The PDK used here is ASAP7 with modified .lib files: the timing, capacitance and power values were changed, while the .lef, .gds and wire RC files are unchanged. All results below are for the modified .lib, and differ from what the original PDK gives.

## src/rtl/core_bus_pkg.sv

```systemverilog
// Shared 6502 system-bus types and the OAM DMA state encoding.
package core_bus_pkg;

    typedef logic [15:0] bus_addr_t;
    typedef logic [7:0]  bus_data_t;

    typedef enum logic [2:0] {IDLE, HALT, ALIGN, GET, PUT} oam_dma_state_t;

    localparam bus_addr_t ADDR_OAMDMA  = 16'h4014;
    localparam bus_addr_t ADDR_OAMDATA = 16'h2004;

endpackage

```

## src/rtl/oam_dma_if.sv

```systemverilog
// CPU-side and system-side bus signals seen by the sprite DMA.
interface oam_dma_if;
    import core_bus_pkg::*;

    bus_addr_t I_cpu_addr;
    bus_data_t I_cpu_wr_data;
    logic      I_cpu_rdwr;
    logic      O_cpu_ready;
    bus_addr_t O_addr;
    bus_data_t O_wr_data;
    logic      O_rdwr;
    bus_data_t I_rd_data;
    logic      O_busy;

    modport slave (
        input  I_cpu_addr, I_cpu_wr_data, I_cpu_rdwr, I_rd_data,
        output O_cpu_ready, O_addr, O_wr_data, O_rdwr, O_busy
    );

    modport master (
        output I_cpu_addr, I_cpu_wr_data, I_cpu_rdwr, I_rd_data,
        input  O_cpu_ready, O_addr, O_wr_data, O_rdwr, O_busy
    );

endinterface

```

## src/rtl/oam_dma_bus_mux.sv

```systemverilog
// Combinational CPU/DMA bus select driven by the DMA state.
module bus_mux
    import core_bus_pkg::*;
(
    input  oam_dma_state_t state,
    input  bus_addr_t      cpu_addr,
    input  bus_data_t      cpu_wr_data,
    input  logic           cpu_rdwr,
    input  bus_addr_t      dma_rd_addr,
    input  bus_addr_t      dma_wr_addr,
    input  bus_data_t      dma_data,
    output bus_addr_t      addr,
    output bus_data_t      wr_data,
    output logic           rdwr
);

    always_comb begin
        addr    = cpu_addr;
        wr_data = cpu_wr_data;
        rdwr    = cpu_rdwr;
        case (state)
            // halted core keeps re-issuing its read; never let a write escape
            HALT, ALIGN: rdwr = 1'b1;
            GET: begin
                addr = dma_rd_addr;
                rdwr = 1'b1;
            end
            PUT: begin
                addr    = dma_wr_addr;
                wr_data = dma_data;
                rdwr    = 1'b0;
            end
            default: ;
        endcase
    end

endmodule

```

## src/rtl/oam_dma.sv

```systemverilog
// 2A03-style sprite DMA: a CPU write to $4014 halts the core and copies a page to $2004.
// Optional stall counter output enabled by defining OAM_DMA_STALL_COUNT_EN.
module oam_dma
    import core_bus_pkg::*;
#(
    parameter bus_addr_t DMA_REG_ADDR  = ADDR_OAMDMA,
    parameter bus_addr_t OAM_DATA_ADDR = ADDR_OAMDATA,
    parameter int        XFER_COUNT    = 256
) (
    input  logic       I_clock,
    input  logic       I_reset,
    input  logic       I_cycle,
    oam_dma_if.slave   bus
`ifdef OAM_DMA_STALL_COUNT_EN
    ,
    output logic [15:0] O_stall_cycles
`endif
);

    localparam int IDX_W = (XFER_COUNT > 1) ? $clog2(XFER_COUNT) : 1;
    localparam logic [IDX_W-1:0] IDX_LAST = IDX_W'(XFER_COUNT - 1);

    oam_dma_state_t   state_q, state_d;
    bus_data_t        page_q, page_d;
    logic [IDX_W-1:0] index_q, index_d;
    bus_data_t        data_q, data_d;
    logic             parity_q, parity_d;
    logic             ready_q, ready_d;

    always_ff @(posedge I_clock) begin
        if (I_reset) begin
            state_q  <= IDLE;
            page_q   <= '0;
            index_q  <= '0;
            data_q   <= '0;
            parity_q <= 1'b0;
            ready_q  <= 1'b1;
        end else begin
            state_q  <= state_d;
            page_q   <= page_d;
            index_q  <= index_d;
            data_q   <= data_d;
            parity_q <= parity_d;
            ready_q  <= ready_d;
        end
    end

    always_comb begin
        state_d  = state_q;
        page_d   = page_q;
        index_d  = index_q;
        data_d   = data_q;
        ready_d  = ready_q;
        parity_d = parity_q ^ I_cycle;
        if (I_cycle) begin
            case (state_q)
                IDLE: begin
                    if (bus.I_cpu_addr == DMA_REG_ADDR && !bus.I_cpu_rdwr) begin
                        page_d  = bus.I_cpu_wr_data;
                        index_d = '0;
                        ready_d = 1'b0;
                        state_d = HALT;
                    end
                end
                // parity 1 now means the next cycle is a get cycle
                HALT:  state_d = parity_q ? GET : ALIGN;
                ALIGN: state_d = GET;
                GET: begin
                    data_d  = bus.I_rd_data;
                    state_d = PUT;
                end
                PUT: begin
                    if (index_q == IDX_LAST) begin
                        ready_d = 1'b1;
                        state_d = IDLE;
                    end else begin
                        index_d = index_q + IDX_W'(1);
                        state_d = GET;
                    end
                end
                default: state_d = IDLE;
            endcase
        end
    end

    assign bus.O_cpu_ready = ready_q;
    assign bus.O_busy      = (state_q != IDLE);

    bus_mux u_bus_mux (
        .state       (state_q),
        .cpu_addr    (bus.I_cpu_addr),
        .cpu_wr_data (bus.I_cpu_wr_data),
        .cpu_rdwr    (bus.I_cpu_rdwr),
        .dma_rd_addr ({page_q, 8'(index_q)}),
        .dma_wr_addr (OAM_DATA_ADDR),
        .dma_data    (data_q),
        .addr        (bus.O_addr),
        .wr_data     (bus.O_wr_data),
        .rdwr        (bus.O_rdwr)
    );

`ifdef OAM_DMA_STALL_COUNT_EN
    logic [15:0] stall_q, stall_d;

    always_ff @(posedge I_clock) begin
        if (I_reset) stall_q <= '0;
        else         stall_q <= stall_d;
    end

    always_comb begin
        stall_d = stall_q;
        if (I_cycle && !ready_q && stall_q != 16'hFFFF) stall_d = stall_q + 16'd1;
    end

    assign O_stall_cycles = stall_q;
`endif

endmodule

```

## src/flat_wrapper.sv

```systemverilog
// flat-port wrapper written by rule: the top's interface ports become plain ports
module oam_dma_flat import core_bus_pkg::*;
#(
    parameter bus_addr_t DMA_REG_ADDR  = ADDR_OAMDMA,
    parameter bus_addr_t OAM_DATA_ADDR = ADDR_OAMDATA,
    parameter int        XFER_COUNT    = 256
)
  (I_clock, I_reset, I_cycle, bus_I_cpu_addr, bus_I_cpu_wr_data, bus_I_cpu_rdwr, bus_I_rd_data, bus_O_cpu_ready, bus_O_addr, bus_O_wr_data, bus_O_rdwr, bus_O_busy);
  oam_dma_if bus_i ();
  input  logic I_clock;
  input  logic I_reset;
  input  logic I_cycle;
  input wire logic [$bits(bus_i.I_cpu_addr)-1:0] bus_I_cpu_addr;
  input wire logic [$bits(bus_i.I_cpu_wr_data)-1:0] bus_I_cpu_wr_data;
  input wire logic [$bits(bus_i.I_cpu_rdwr)-1:0] bus_I_cpu_rdwr;
  input wire logic [$bits(bus_i.I_rd_data)-1:0] bus_I_rd_data;
  output wire logic [$bits(bus_i.O_cpu_ready)-1:0] bus_O_cpu_ready;
  output wire logic [$bits(bus_i.O_addr)-1:0] bus_O_addr;
  output wire logic [$bits(bus_i.O_wr_data)-1:0] bus_O_wr_data;
  output wire logic [$bits(bus_i.O_rdwr)-1:0] bus_O_rdwr;
  output wire logic [$bits(bus_i.O_busy)-1:0] bus_O_busy;
  assign bus_i.I_cpu_addr = bus_I_cpu_addr;
  assign bus_i.I_cpu_wr_data = bus_I_cpu_wr_data;
  assign bus_i.I_cpu_rdwr = bus_I_cpu_rdwr;
  assign bus_i.I_rd_data = bus_I_rd_data;
  assign bus_O_cpu_ready = bus_i.O_cpu_ready;
  assign bus_O_addr = bus_i.O_addr;
  assign bus_O_wr_data = bus_i.O_wr_data;
  assign bus_O_rdwr = bus_i.O_rdwr;
  assign bus_O_busy = bus_i.O_busy;
  oam_dma #(.DMA_REG_ADDR(DMA_REG_ADDR), .OAM_DATA_ADDR(OAM_DATA_ADDR), .XFER_COUNT(XFER_COUNT)) u_core (.I_clock(I_clock), .I_reset(I_reset), .I_cycle(I_cycle), .bus(bus_i));
endmodule
```

## config.mk

```make
export PLATFORM = asap7
export DESIGN_NAME = oam_dma_flat
export DESIGN_NICKNAME = d
export VERILOG_FILES = /design/src/rtl/core_bus_pkg.sv /design/src/rtl/oam_dma_if.sv /design/src/rtl/oam_dma_bus_mux.sv /design/src/rtl/oam_dma.sv /design/src/flat_wrapper.sv
export SDC_FILE = /design/constraint.sdc
export NUM_CORES = 1
export LEC_CHECK = 0
export ABC_AREA = 1
export BUFFER_PORTS_ARGS = -buffer_cell BUFx4_ASAP7_75t_R
export CAP_MARGIN = 40
export CORE_MARGIN = 0.75
export CORE_UTILIZATION = 30
export CORNER = TC
export CTS_BUF_LIST = BUFx16f_ASAP7_75t_R
export DETAILED_ROUTE_END_ITERATION = 12
export PLACE_DENSITY = 0.62
export SLEW_MARGIN = 20
export SYNTH_ARGS = -nofsm -noshare
export SYNTH_HDL_FRONTEND = slang
export SYNTH_SLANG_ARGS = --single-unit
export TC_NLDM_LIB_FILES = /design/modified/asap7sc7p5t_AO_RVT_TT_nldm_211120.lib /design/modified/asap7sc7p5t_INVBUF_RVT_TT_nldm_220122.lib /design/modified/asap7sc7p5t_OA_RVT_TT_nldm_211120.lib /design/modified/asap7sc7p5t_SIMPLE_RVT_TT_nldm_211120.lib /design/modified/asap7sc7p5t_SEQ_RVT_TT_nldm_220123.lib
```

## constraint.sdc

```tcl
# times in ps, capacitances in fF
create_clock -name I_clock -period 185 [get_ports I_clock]
set_input_delay 9.25 -clock I_clock [delete_from_list [all_inputs] [get_ports I_clock]]
set_output_delay 9.25 -clock I_clock [all_outputs]
set_load 1 [all_outputs]
```

## asap7_excerpts/config.mk

```make
# Some lines of asap7/config.mk
# A value set with ?= is a default, which the design's own settings replace.
export DONT_USE_CELLS          = *x1p*_ASAP7* *xp*_ASAP7*
export DONT_USE_CELLS          += SDF* ICG*
export MIN_ROUTING_LAYER       ?= M2
export MIN_CLK_ROUTING_LAYER   ?= M4
export MAX_ROUTING_LAYER       ?= M7
```

## asap7_excerpts/tech.lef

```lef
# Some lines of asap7/lef/asap7_tech_1x_201209.lef
LAYER M2
  TYPE ROUTING ;
  DIRECTION HORIZONTAL ;
  WIDTH 0.018 ;
  PITCH 0.045 0.036 ;
END M2
LAYER M3
  TYPE ROUTING ;
  DIRECTION VERTICAL ;
  PITCH 0.036 ;
  WIDTH 0.018 ;
END M3
LAYER M4
  TYPE ROUTING ;
  DIRECTION HORIZONTAL ;
  PITCH 0.048 ;
  WIDTH 0.024 ;
END M4
LAYER M5
  TYPE ROUTING ;
  DIRECTION VERTICAL ;
  PITCH 0.048 ;
  WIDTH 0.024 ;
END M5
LAYER M6
  TYPE ROUTING ;
  DIRECTION HORIZONTAL ;
  PITCH 0.064 ;
  WIDTH 0.032 ;
END M6
LAYER M7
  TYPE ROUTING ;
  DIRECTION VERTICAL ;
  PITCH 0.064 ;
  WIDTH 0.032 ;
  TYPE ROUTING ;
  DIRECTION VERTICAL ;
END M7
# Some lines of asap7/lef/asap7sc7p5t_28_R_1x_220121a.lef
SITE asap7sc7p5t
  CLASS CORE ;
  SIZE 0.054 BY 0.270 ;
END asap7sc7p5t
```

## asap7_excerpts/setRC.tcl

```tcl
# Some lines of asap7/setRC.tcl
# Resistance in kohm and capacitance in fF, per um of wire. Final timing uses extracted values instead.
set_layer_rc -layer M2 -resistance 4.62311E-02 -capacitance 1.84542E-01
set_layer_rc -layer M3 -resistance 3.63251E-02 -capacitance 1.53955E-01
set_layer_rc -layer M4 -resistance 2.03083E-02 -capacitance 1.89434E-01
set_layer_rc -layer M5 -resistance 1.93005E-02 -capacitance 1.71593E-01
set_layer_rc -layer M6 -resistance 1.18619E-02 -capacitance 1.76146E-01
set_layer_rc -layer M7 -resistance 1.25311E-02 -capacitance 1.47030E-01
set_wire_rc -signal -resistance 3.23151E-02 -capacitance 1.73323E-01
set_wire_rc -clock -resistance 5.13971E-02 -capacitance 1.44549E-01
```

## asap7_excerpts/modified/cells.lib

```liberty
/* modified .lib: these are not the original PDK's values */
/* An excerpt, not the whole library; the values are the modified ones that the flow read. Cells:
   for some kinds of gate, the type with the most instances after synthesis. Some cells of the worst
   setup path after layout are included. Some of that path's arcs have their delay table, with only
   the index points near the path's slews and loads. Where several tables fit an arc's edges, the
   slowest sets its delay; tables that set no delay on this path are left out. Further tables are
   examples, with their first few index points only. All files have the units and conditions of the
   first. Everything else is left out. */
/* /design/modified/asap7sc7p5t_AO_RVT_TT_nldm_211120.lib (modified) */
library (asap7sc7p5t_AO_RVT_TT_nldm_211120) {
  delay_model : table_lookup;
  capacitive_load_unit (1,ff);
  leakage_power_unit : "1pW";
  time_unit : "1ps";
  voltage_unit : "1V";
  nom_voltage : 0.7;
  lu_table_template (delay_template_7x7_x1) {
    variable_1 : input_net_transition;
    variable_2 : total_output_net_capacitance;
  }
  power_lut_template (power_template_7x7_x1) {
    variable_1 : input_transition_time;
    variable_2 : total_output_net_capacitance;
  }
  cell (AOI22x1_ASAP7_75t_R) {
    area : 0.1458;
    leakage_power () {
      value : 153.418;
    }
    pin (Y) {
      direction : output;
      function : "(!A1 * !B1) + (!A1 * !B2) + (!A2 * !B1) + (!A2 * !B2)";
      timing () {
        related_pin : "B2";
        timing_sense : negative_unate;
        timing_type : combinational;
        when : "(!A1 * A2 * B1)";
        cell_rise (delay_template_7x7_x1) {
          index_1 ("10, 20");
          index_2 ("0.72, 1.44");
          values ( \
            "14.8708, 18.116", \
            "17.6235, 20.9549" \
          );
        }
      }
      internal_power () {
        related_pin : "B2";
        when : "(!A1 * !A2 * B1)";
        rise_power (power_template_7x7_x1) {
          index_1 ("5, 10");
          index_2 ("0.72, 1.44, 2.88");
          values ( \
            "0.770642, 0.777913, 0.784437", \
            "0.755813, 0.764812, 0.774278" \
          );
        }
      }
    }
    pin (A1) {
      direction : input;
      capacitance : 1.33906;
      rise_capacitance : 1.33906;
      fall_capacitance : 1.31711;
    }
    pin (A2) {
      direction : input;
      capacitance : 1.50684;
      rise_capacitance : 1.50676;
      fall_capacitance : 1.50684;
    }
    pin (B1) {
      direction : input;
      capacitance : 1.22182;
      rise_capacitance : 1.22182;
      fall_capacitance : 1.22064;
    }
    pin (B2) {
      direction : input;
      capacitance : 1.40169;
      rise_capacitance : 1.38417;
      fall_capacitance : 1.40169;
    }
  }
}
/* /design/modified/asap7sc7p5t_INVBUF_RVT_TT_nldm_220122.lib (modified) */
library (asap7sc7p5t_INVBUF_RVT_TT_nldm_211120) {
  lu_table_template (delay_template_7x7_x1) {
    variable_1 : input_net_transition;
    variable_2 : total_output_net_capacitance;
  }
  cell (BUFx2_ASAP7_75t_R) {
    area : 0.0729;
    leakage_power () {
      value : 96.8625;
    }
    pin (Y) {
      direction : output;
      function : "A";
    }
    pin (A) {
      direction : input;
      capacitance : 0.443452;
      rise_capacitance : 0.443452;
      fall_capacitance : 0.443411;
    }
  }
  cell (BUFx4f_ASAP7_75t_R) {
    area : 0.11664;
    pin (Y) {
      direction : output;
      function : "A";
      timing () {
        related_pin : "A";
        timing_sense : positive_unate;
        timing_type : combinational;
        cell_fall (delay_template_7x7_x1) {
          index_1 ("5, 10, 20");
          index_2 ("2.88, 5.76");
          values ( \
            "15.1001, 17.7052", \
            "16.6567, 19.1772", \
            "19.7293, 22.3091" \
          );
        }
      }
    }
    pin (A) {
      direction : input;
      capacitance : 0.833478;
      rise_capacitance : 0.833478;
      fall_capacitance : 0.833112;
    }
  }
  cell (INVx1_ASAP7_75t_R) {
    area : 0.04374;
    leakage_power () {
      value : 44.5082;
    }
    pin (Y) {
      direction : output;
      function : "!A";
    }
    pin (A) {
      direction : input;
      capacitance : 0.68812;
      rise_capacitance : 0.68812;
      fall_capacitance : 0.687808;
    }
  }
  cell (INVx5_ASAP7_75t_R) {
    area : 0.10206;
    pin (Y) {
      direction : output;
      function : "!A";
      timing () {
        related_pin : "A";
        timing_sense : negative_unate;
        timing_type : combinational;
        cell_rise (delay_template_7x7_x1) {
          index_1 ("20, 40");
          index_2 ("2.88, 5.76, 11.52, 23.04");
          values ( \
            "10.6039, 13.9048, 19.0636, 28.3722", \
            "14.14, 18.7828, 25.7762, 36.253" \
          );
        }
      }
    }
    pin (A) {
      direction : input;
      capacitance : 3.22731;
      rise_capacitance : 3.22671;
      fall_capacitance : 3.22731;
    }
  }
}
/* /design/modified/asap7sc7p5t_OA_RVT_TT_nldm_211120.lib (modified) */
library (asap7sc7p5t_OA_RVT_TT_nldm_211120) {
  lu_table_template (delay_template_7x7_x1) {
    variable_1 : input_net_transition;
    variable_2 : total_output_net_capacitance;
  }
  cell (OAI21x1_ASAP7_75t_R) {
    area : 0.11664;
    leakage_power () {
      value : 109.266;
    }
    pin (Y) {
      direction : output;
      function : "(!A1 * !A2) + (!B)";
      timing () {
        related_pin : "A1";
        timing_sense : negative_unate;
        timing_type : combinational;
        cell_rise (delay_template_7x7_x1) {
          index_1 ("5, 10, 20");
          index_2 ("0.72, 1.44");
          values ( \
            "9.50507, 12.1269", \
            "10.9007, 13.5488", \
            "13.7956, 16.5812" \
          );
        }
      }
    }
    pin (A1) {
      direction : input;
      capacitance : 1.17914;
      rise_capacitance : 1.17914;
      fall_capacitance : 1.16287;
    }
    pin (A2) {
      direction : input;
      capacitance : 1.00965;
      rise_capacitance : 1.00965;
      fall_capacitance : 1.00957;
    }
    pin (B) {
      direction : input;
      capacitance : 1.32573;
      rise_capacitance : 1.32346;
      fall_capacitance : 1.32573;
    }
  }
}
/* /design/modified/asap7sc7p5t_SIMPLE_RVT_TT_nldm_211120.lib (modified) */
library (asap7sc7p5t_SIMPLE_RVT_TT_nldm_211120) {
  lu_table_template (delay_template_7x7_x1) {
    variable_1 : input_net_transition;
    variable_2 : total_output_net_capacitance;
  }
  power_lut_template (power_template_7x7_x1) {
    variable_1 : input_transition_time;
    variable_2 : total_output_net_capacitance;
  }
  cell (AND3x1_ASAP7_75t_R) {
    area : 0.08748;
    leakage_power () {
      value : 83.6308;
    }
    pin (Y) {
      direction : output;
      function : "(A * B * C)";
      timing () {
        related_pin : "A";
        timing_sense : positive_unate;
        timing_type : combinational;
        cell_rise (delay_template_7x7_x1) {
          index_1 ("5, 10");
          index_2 ("0.72, 1.44, 2.88");
          values ( \
            "23.2174, 27.2267, 34.0835", \
            "24.5909, 28.6504, 35.4284" \
          );
        }
      }
    }
    pin (A) {
      direction : input;
      capacitance : 0.524882;
      rise_capacitance : 0.524301;
      fall_capacitance : 0.524882;
    }
    pin (B) {
      direction : input;
      capacitance : 0.492183;
      rise_capacitance : 0.492183;
      fall_capacitance : 0.48158;
    }
    pin (C) {
      direction : input;
      capacitance : 0.491538;
      rise_capacitance : 0.491538;
      fall_capacitance : 0.479957;
    }
  }
  cell (MAJx2_ASAP7_75t_R) {
    area : 0.13122;
    leakage_power () {
      value : 137.649;
    }
    pin (Y) {
      direction : output;
      function : "(A * B) + (A * C) + (B * C)";
      timing () {
        related_pin : "A";
        timing_sense : positive_unate;
        timing_type : combinational;
        cell_rise (delay_template_7x7_x1) {
          index_1 ("5, 10, 20");
          index_2 ("1.44, 2.88");
          values ( \
            "15.0465, 17.7164", \
            "16.0707, 18.7354", \
            "18.3167, 20.9709" \
          );
        }
      }
    }
    pin (A) {
      direction : input;
      capacitance : 0.525904;
      rise_capacitance : 0.525584;
      fall_capacitance : 0.525904;
    }
    pin (B) {
      direction : input;
      capacitance : 0.992385;
      rise_capacitance : 0.984518;
      fall_capacitance : 0.992385;
    }
    pin (C) {
      direction : input;
      capacitance : 0.843929;
      rise_capacitance : 0.843929;
      fall_capacitance : 0.843197;
    }
  }
  cell (NAND2x1_ASAP7_75t_R) {
    area : 0.08748;
    leakage_power () {
      value : 63.8648;
    }
    pin (Y) {
      direction : output;
      function : "(!A) + (!B)";
    }
    pin (A) {
      direction : input;
      capacitance : 1.24763;
      rise_capacitance : 1.24763;
      fall_capacitance : 1.202;
    }
    pin (B) {
      direction : input;
      capacitance : 1.24782;
      rise_capacitance : 1.24594;
      fall_capacitance : 1.24782;
    }
  }
  cell (NAND2x2_ASAP7_75t_R) {
    area : 0.1458;
    pin (Y) {
      direction : output;
      function : "(!A) + (!B)";
      timing () {
        related_pin : "B";
        timing_sense : negative_unate;
        timing_type : combinational;
        cell_fall (delay_template_7x7_x1) {
          index_1 ("20, 40, 80");
          index_2 ("2.88, 5.76");
          values ( \
            "14.2038, 19.1329", \
            "18.2609, 24.9717", \
            "23.0726, 32.24" \
          );
        }
      }
    }
    pin (A) {
      direction : input;
      capacitance : 2.42178;
      rise_capacitance : 2.42178;
      fall_capacitance : 2.3279;
    }
    pin (B) {
      direction : input;
      capacitance : 2.5698;
      rise_capacitance : 2.56806;
      fall_capacitance : 2.5698;
    }
  }
  cell (NOR2x1_ASAP7_75t_R) {
    area : 0.08748;
    leakage_power () {
      value : 41.0314;
    }
    pin (Y) {
      direction : output;
      function : "(!A * !B)";
      internal_power () {
        related_pin : "B";
        rise_power (power_template_7x7_x1) {
          index_1 ("5, 10, 20");
          index_2 ("0.72, 1.44, 2.88");
          values ( \
            "0.42195, 0.430219, 0.436162", \
            "0.408573, 0.421297, 0.424827", \
            "0.399387, 0.406168, 0.413701" \
          );
        }
      }
    }
    pin (A) {
      direction : input;
      capacitance : 0.831129;
      rise_capacitance : 0.799907;
      fall_capacitance : 0.831129;
    }
    pin (B) {
      direction : input;
      capacitance : 0.844259;
      rise_capacitance : 0.844259;
      fall_capacitance : 0.842209;
    }
  }
  cell (NOR2x2_ASAP7_75t_R) {
    area : 0.1458;
    pin (Y) {
      direction : output;
      function : "(!A * !B)";
      timing () {
        related_pin : "B";
        timing_sense : negative_unate;
        timing_type : combinational;
        cell_fall (delay_template_7x7_x1) {
          index_1 ("10, 20");
          index_2 ("1.44, 2.88, 5.76");
          values ( \
            "6.33011, 8.02442, 11.3853", \
            "8.14462, 10.312, 13.8115" \
          );
        }
      }
    }
    pin (A) {
      direction : input;
      capacitance : 1.60256;
      rise_capacitance : 1.54599;
      fall_capacitance : 1.60256;
    }
    pin (B) {
      direction : input;
      capacitance : 1.70219;
      rise_capacitance : 1.70219;
      fall_capacitance : 1.69612;
    }
  }
  cell (OR3x1_ASAP7_75t_R) {
    area : 0.08748;
    leakage_power () {
      value : 68.1627;
    }
    pin (Y) {
      direction : output;
      function : "(A) + (B) + (C)";
      timing () {
        related_pin : "A";
        timing_sense : positive_unate;
        timing_type : combinational;
        cell_rise (delay_template_7x7_x1) {
          index_1 ("5, 10");
          index_2 ("0.72, 1.44");
          values ( \
            "11.1759, 13.7466", \
            "12.5835, 15.1493" \
          );
        }
      }
    }
    pin (A) {
      direction : input;
      capacitance : 0.603339;
      rise_capacitance : 0.603339;
      fall_capacitance : 0.6012;
    }
    pin (B) {
      direction : input;
      capacitance : 0.564123;
      rise_capacitance : 0.552578;
      fall_capacitance : 0.564123;
    }
    pin (C) {
      direction : input;
      capacitance : 0.564415;
      rise_capacitance : 0.551792;
      fall_capacitance : 0.564415;
    }
  }
  cell (XOR2x2_ASAP7_75t_R) {
    area : 0.16038;
    leakage_power () {
      value : 148.363;
    }
    pin (Y) {
      direction : output;
      function : "(A * !B) + (!A * B)";
      timing () {
        related_pin : "A";
        timing_sense : positive_unate;
        timing_type : combinational;
        when : "!B";
        cell_rise (delay_template_7x7_x1) {
          index_1 ("5, 10");
          index_2 ("1.44, 2.88, 5.76");
          values ( \
            "16.1261, 18.861, 23.5482", \
            "16.9706, 19.7037, 24.3908" \
          );
        }
      }
    }
    pin (A) {
      direction : input;
      capacitance : 0.801128;
      rise_capacitance : 0.730058;
      fall_capacitance : 0.801128;
    }
    pin (B) {
      direction : input;
      capacitance : 0.845667;
      rise_capacitance : 0.845667;
      fall_capacitance : 0.838973;
    }
  }
}
/* /design/modified/asap7sc7p5t_SEQ_RVT_TT_nldm_220123.lib (modified) */
library (asap7sc7p5t_SEQ_RVT_TT_nldm_220123) {
  lu_table_template (delay_template_7x7) {
    variable_1 : input_net_transition;
    variable_2 : total_output_net_capacitance;
  }
  power_lut_template (passive_power_template_7x1) {
    variable_1 : input_transition_time;
  }
  cell (DFFHQNx1_ASAP7_75t_R) {
    area : 0.2916;
    leakage_power () {
      value : 197.574;
    }
    pin (QN) {
      direction : output;
      function : "IQN";
      timing () {
        related_pin : "CLK";
        timing_sense : non_unate;
        timing_type : rising_edge;
        cell_fall (delay_template_7x7) {
          index_1 ("5, 10");
          index_2 ("2.88, 5.76");
          values ( \
            "41.8509, 50.6736", \
            "43.085, 51.908" \
          );
        }
      }
    }
    pin (CLK) {
      direction : input;
      capacitance : 0.455747;
      rise_capacitance : 0.455488;
      fall_capacitance : 0.455747;
      internal_power () {
        when : "(!D * !QN)";
        fall_power (passive_power_template_7x1) {
          index_1 ("5, 10");
          values ( \
            "0.614006, 0.610333" \
          );
        }
      }
    }
    pin (D) {
      direction : input;
      capacitance : 0.536469;
      rise_capacitance : 0.536469;
      fall_capacitance : 0.533478;
    }
    ff (IQN,IQNN) {
      clocked_on : "CLK";
      next_state : "!D";
    }
  }
}
```

Results with the modified .lib:
======== Cells and area after synthesis, for the excerpt's cell types ========
cells by type
  library cell                   number  total area (um2)
  NOR2x1                         62      5.424
  INVx1                          49      2.143
  DFFHQNx1                       29      8.456
  AOI22x1                        16      2.333
  OAI21x1                        13      1.516
  NOR2x2                         11      1.604
  NAND2x1                        8       0.700
  OR3x1                          8       0.700
  XOR2x2                         4       0.642
  BUFx2                          4       0.292
  AND3x1                         3       0.262
  NAND2x2                        2       0.292
  MAJx2                          1       0.131
  INVx5                          1       0.102
  types not in the excerpt (15)  65      7.829
  all cells                      276     32.426

======== Slew, load and delay along the final worst setup path ========
Loads are pin plus wire capacitance. Wire resistance can move a delay away from a plain table lookup.
launch
  kind .................................... reg-to-output
  clock arrival at the launching flip-flop .. 32.5 ps
arc by arc
  library cell  pins       transitions   wire delay to the input (ps)  input slew (ps)  load capacitance (fF)  cell delay (ps)  output arrival (ps)
  DFFHQNx1      CLK to QN  rise to fall  0.0                           8.2              3.09                   43.2             75.7
  NOR2x1        B to Y     fall to rise  0.3                           26.3             3.22                   17.1             93.1
  NAND2x2       B to Y     rise to fall  0.3                           24.3             4.14                   17.2             110.6
  INVx5         A to Y     fall to rise  0.4                           21.6             7.43                   15.5             126.5
  NOR2x2        B to Y     rise to fall  0.8                           19.7             3.18                   10.5             137.8
  BUFx6f        A to Y     fall to fall  0.2                           11.9             8.39                   18.6             156.6
  AOI22x1       B2 to Y    fall to rise  0.7                           13.6             1.36                   18.7             176.0
  INVx1         A to Y     rise to fall  0.2                           26.6             0.99                   12.8             189.0
  BUFx4f        A to Y     fall to fall  0.1                           13.6             1.12                   16.2             205.3
end of the path
  data arrival time ....................... 205.4 ps
  required time ........................... 175.8 ps
  setup slack ............................. -29.6 ps

Results with the modified .lib:
==> implementation parameters <==
Parameter                              Value

Synthesis
  Post-synthesis register bit count ... 29
  Commonest cells in the netlist ... 62 x NOR2x1, 49 x INVx1, 29 x DFFHQNx1
  Proportion of synthesized chip area in sequential cells ... 0.261
  Number of distinct library cells after synthesis ... 29
  Main area contributors after synthesis ... DFFHQNx1 26%, NOR2x1 17%, NOR3x1 7.4%
  Area fraction of the dominant cell type after synthesis ... 0.261
  Async set or reset register ratio after synthesis ... 0
  Warnings, synthesis ... 1
  Post-synth top area cell ... DFFHQNx1
  Count of mapped cells out of synthesis ... 276
  Leading register cell type out of synthesis ... DFFHQNx1
  Mapped Avg Cell Area ... 0.117 um^2
  Net Count, Synth ... 312
  Most frequent cell after synthesis ... NOR2x1
  Mapped cell area ... 32.4 um^2

Detailed routing
  Post-route ant nets ... 0
  Routed WL per cell ... 1.48 um
  M4 Wirelength ... 48 um
  Number of vias after detailed routing ... 2,472
  Highest metal layer with signal wires ... M5
  Drt first pass iters ... 4
  Vias/cell ... 5.39
  Starting DRC count in detailed routing ... 30
  DRC violation count after routing ... 0
  M2 routed wirelength after detailed routing ... 277 um
  Routed length on M3 ... 333 um
  DRT Wirelength ... 681 um

Timing
  Final Critical Period ... 215 ps
  Highest clock rate ... 4660 MHz
  Transition time at the pin with the least slew margin ... 71.0 ps
  Hold slack final ... 0.927 ps
  Crit path setup slack, layout ... -29.6 ps
  Share of the clock period used by the worst path ... 1.16
  Final-report max-slew violation count ... 0
  Final hold viol count ... 0
  Max transition margin ... 0.778
  RSZ-0062 raised after global routing ... yes
  Setup-failing EPs final ... 44
  Clock skew after layout ... 1.84 ps

Critical path
  Bufs and invs on worst path ... 4
  Largest fanout of any net on the critical path ... 6
  Ordered cell list for the critical path ... NOR2x1 > NAND2x2 > INVx5 > NOR2x2 > BUFx6f > AOI22x1 > INVx1 > BUFx4f
  Standard cell with the maximum stage delay on the critical path ... DFFHQNx1
  Worst setup path class ... reg2out
  Data required time of the critical path ... 176 ps
  Element type at the critical path end ... output pin
  Top Family by Delay on Critical Path ... buffers and inverters
  Crit start category ... flop
  Data arrival time at the worst-slack endpoint ... 205 ps
  Biggest cell delay along the critical path ... 43 ps

GRT
  Total congestion overflow after global routing ... 0
  GRT Util Overall ... 0.0614
  Via count of the first global-routing pass ... 2,428
  Global-route wire length before repair ... 1.10 mm
  Largest net degree at the start of global routing ... 12

Run status
  Failing checks ... negative setup slack
  Result of the run ... complete, but fails checks

Cells and area
  Antenna Cells ... 0
  Fraction of final layout cells with drive strength greater than 1 ... 0.462
  Area growth from synthesis to layout ... 48.3%
  Number of nets in the layout ... 418
  Fill cell instance count of the final layout ... 532
  Final design instance area without fill ... 48.1 um^2

Floorplanning
  Die Footprint ... 142 um^2
  Chip Width ... 11.9 um
  Vert. Die Dim ... 11.9 um
  Count of pins on the block boundary ... 63
  Total core area ... 106 um^2
  Number of core rows ... 38
  Starting density of the core ... 0.305

Power and ir drop
  Sw frac ... 0.221
  Flop pwr share ... 0.274
  Peak supply drop ... 6.84 mV
  Tot Pwr ... 0.000792 W
  NetSw ... 0.000175 W
  Combinational power share ... 0.283
  Total power per unit cell area ... 16,500 nW/um^2
  Clock share of power ... 0.443
  Internal power consumption ... 0.000617 W
  Lkg Pwr ... 36.5 nW

Clocking
  Skew-Pair Late Insertion Delay ... 33 ps
  Clock slew at reported path FFs ... 8 ps
  Clock tree from TritonCTS ... done
  Maximum count of clock buffers along a single path ... 2
  Inserted Clock Buffers ... 5
  CTS root buf ... BUFx16f
  CTS H-tree lvls ... 2
  Number of hold buffers added after cts ... 0
  Clock net sink count ... 29

Run
  Number of max-cap violations ... 0

Worst hold path
  Type of the worst min-delay path ... in2reg

Placement
  Post-detailed-placement cell area ... 42.9 um^2
  Total half-perimeter wirelength after legalization and detailed placement ... 537 um
  GP Congestion ... 0.530
  Number of buffers inserted by port buffering ... 62
==> layer usage <==
| metal | track usage | vias to the layer above |
|---|---|---|
| M6 | 0 | 0 |
| M5 | 0.0174 | 0 |
| M4 | 0.0214 | 37 |
| M2 | 0.138 | 1264 |
| M1 | - | 1065 |
| M7 | 0 | - |
| M3 | 0.122 | 106 |
==> state kept, by name (all words and copies together) (netlist names) <==
register                count
u_core.index_q              8
u_core.bus.O_cpu_ready      1
u_core.page_q               8
u_core.state_q              3
u_core.data_q               8
u_core.parity_q             1
==> through the flow <==
| step | setup slack, ps | cells | util | setup TNS [ps] |
|---|---|---|---|---|
| 2_1_floorplan | -9.58 | 276 | - | -133 |
| 3_3_place_gp | -2.68 | 435 | 0.403 | -9.96 |
| 3_5_place_dp | -4.48 | 435 | 0.403 | -17.0 |
| 4_1_cts | -29.7 | 455 | 0.442 | -660 |
| 5_1_grt | -40.6 | 459 | 0.452 | -1209 |
| 6_report | -29.6 | 459 | 0.452 | -837 |
==> cell families after synthesis <==
family	after synthesis	synth area share
xor+xnor	4	0.0198
compound gates	49	0.182
flops	29	0.261
fa+ha+maj	1	0.00405
simple gates	116	0.389
buf+inv	77	0.144
==> power groups by stage <==
| stage | clock network, W | logic [W] | registers [W] |
|---|---|---|---|
| floorplan | 0 | 0.000112 | 0.000221 |
| global placement | 0 | 0.000187 | 0.000221 |
| detailed placement | 0 | 0.000187 | 0.000221 |
| CTS | 0.000354 | 0.000206 | 0.000217 |
| global route | 0.000362 | 0.000232 | 0.000217 |
| finish | 0.000351 | 0.000224 | 0.000217 |
==> final cells by class <==
type	count	area, um^2	area share
Clock buffer	6	1.92	0.0400
Clock inverter	2	0.131	0.00273
Inverter	67	3.41	0.0709
Multi-Input combinational cell	170	19.7	0.410
Sequential cell	29	8.46	0.176
Tap cell	76	2.22	0.0461
Timing Repair Buffer	107	12.1	0.251
Timing Repair inverter	2	0.190	0.00394
==> final timing paths <==
path	end	depth (start not counted)	from	slack (ps)
max	bus_O_addr[15]	8	u_core.state_q[1]$_SDFFE_PP0P_	-30
min	u_core.page_q[4]$_SDFFE_PP0P_	3	bus_I_cpu_wr_data[4]	0.9
max reg2reg	u_core.index_q[1]$_SDFFE_PP0P_	11	u_core.state_q[1]$_SDFFE_PP0P_	-17
min reg2reg	u_core.bus.O_cpu_ready$_SDFFE_PP1P_	3	u_core.bus.O_cpu_ready$_SDFFE_PP1P_	49
==> layout by cell type, fill, tap and decap left out, types with 2 or more instances in the layout <==
| master | Yosys | final |
|---|---|---|
| NOR2x1 | 62 | 57 |
| INVx1 | 49 | 48 |
| BUFx4 | 0 | 37 |
| DFFHQNx1 | 29 | 29 |
| BUFx3 | 1 | 26 |
| BUFx6f | 3 | 25 |
| BUFx4f | 0 | 18 |
| NOR2x2 | 11 | 16 |
| AOI22x1 | 16 | 16 |
| INVx2 | 13 | 15 |
| NOR3x1 | 15 | 14 |
| OAI21x1 | 13 | 13 |
| OA211x2 | 9 | 9 |
| AO21x1 | 8 | 8 |
| OR3x1 | 8 | 8 |
| NAND2x1 | 8 | 8 |
| BUFx16f | 0 | 6 |
| INVx4 | 3 | 5 |
| XOR2x2 | 4 | 4 |
| OA21x2 | 3 | 3 |
| AND3x1 | 3 | 3 |
| NOR3x2 | 2 | 3 |
| NAND2x2 | 2 | 2 |
| INVx5 | 1 | 2 |
| AND2x4 | 2 | 2 |
==> worst min-delay path: cells and delay by family <==
family        cells  cell delay, ps
buf+inv           1              20
simple gates      2              13
==> repair_timing <==
action | in CTS | in global routing
gates resized for setup | 42 | 13
pin swaps | 16 | 15
gates cloned | 2 | 0
setup buffers | 10 | 4
endpoints found under the hold margin | 0 | 0
setup endpoints to repair | 28 | 45
Power figures use the tool's default switching activity.
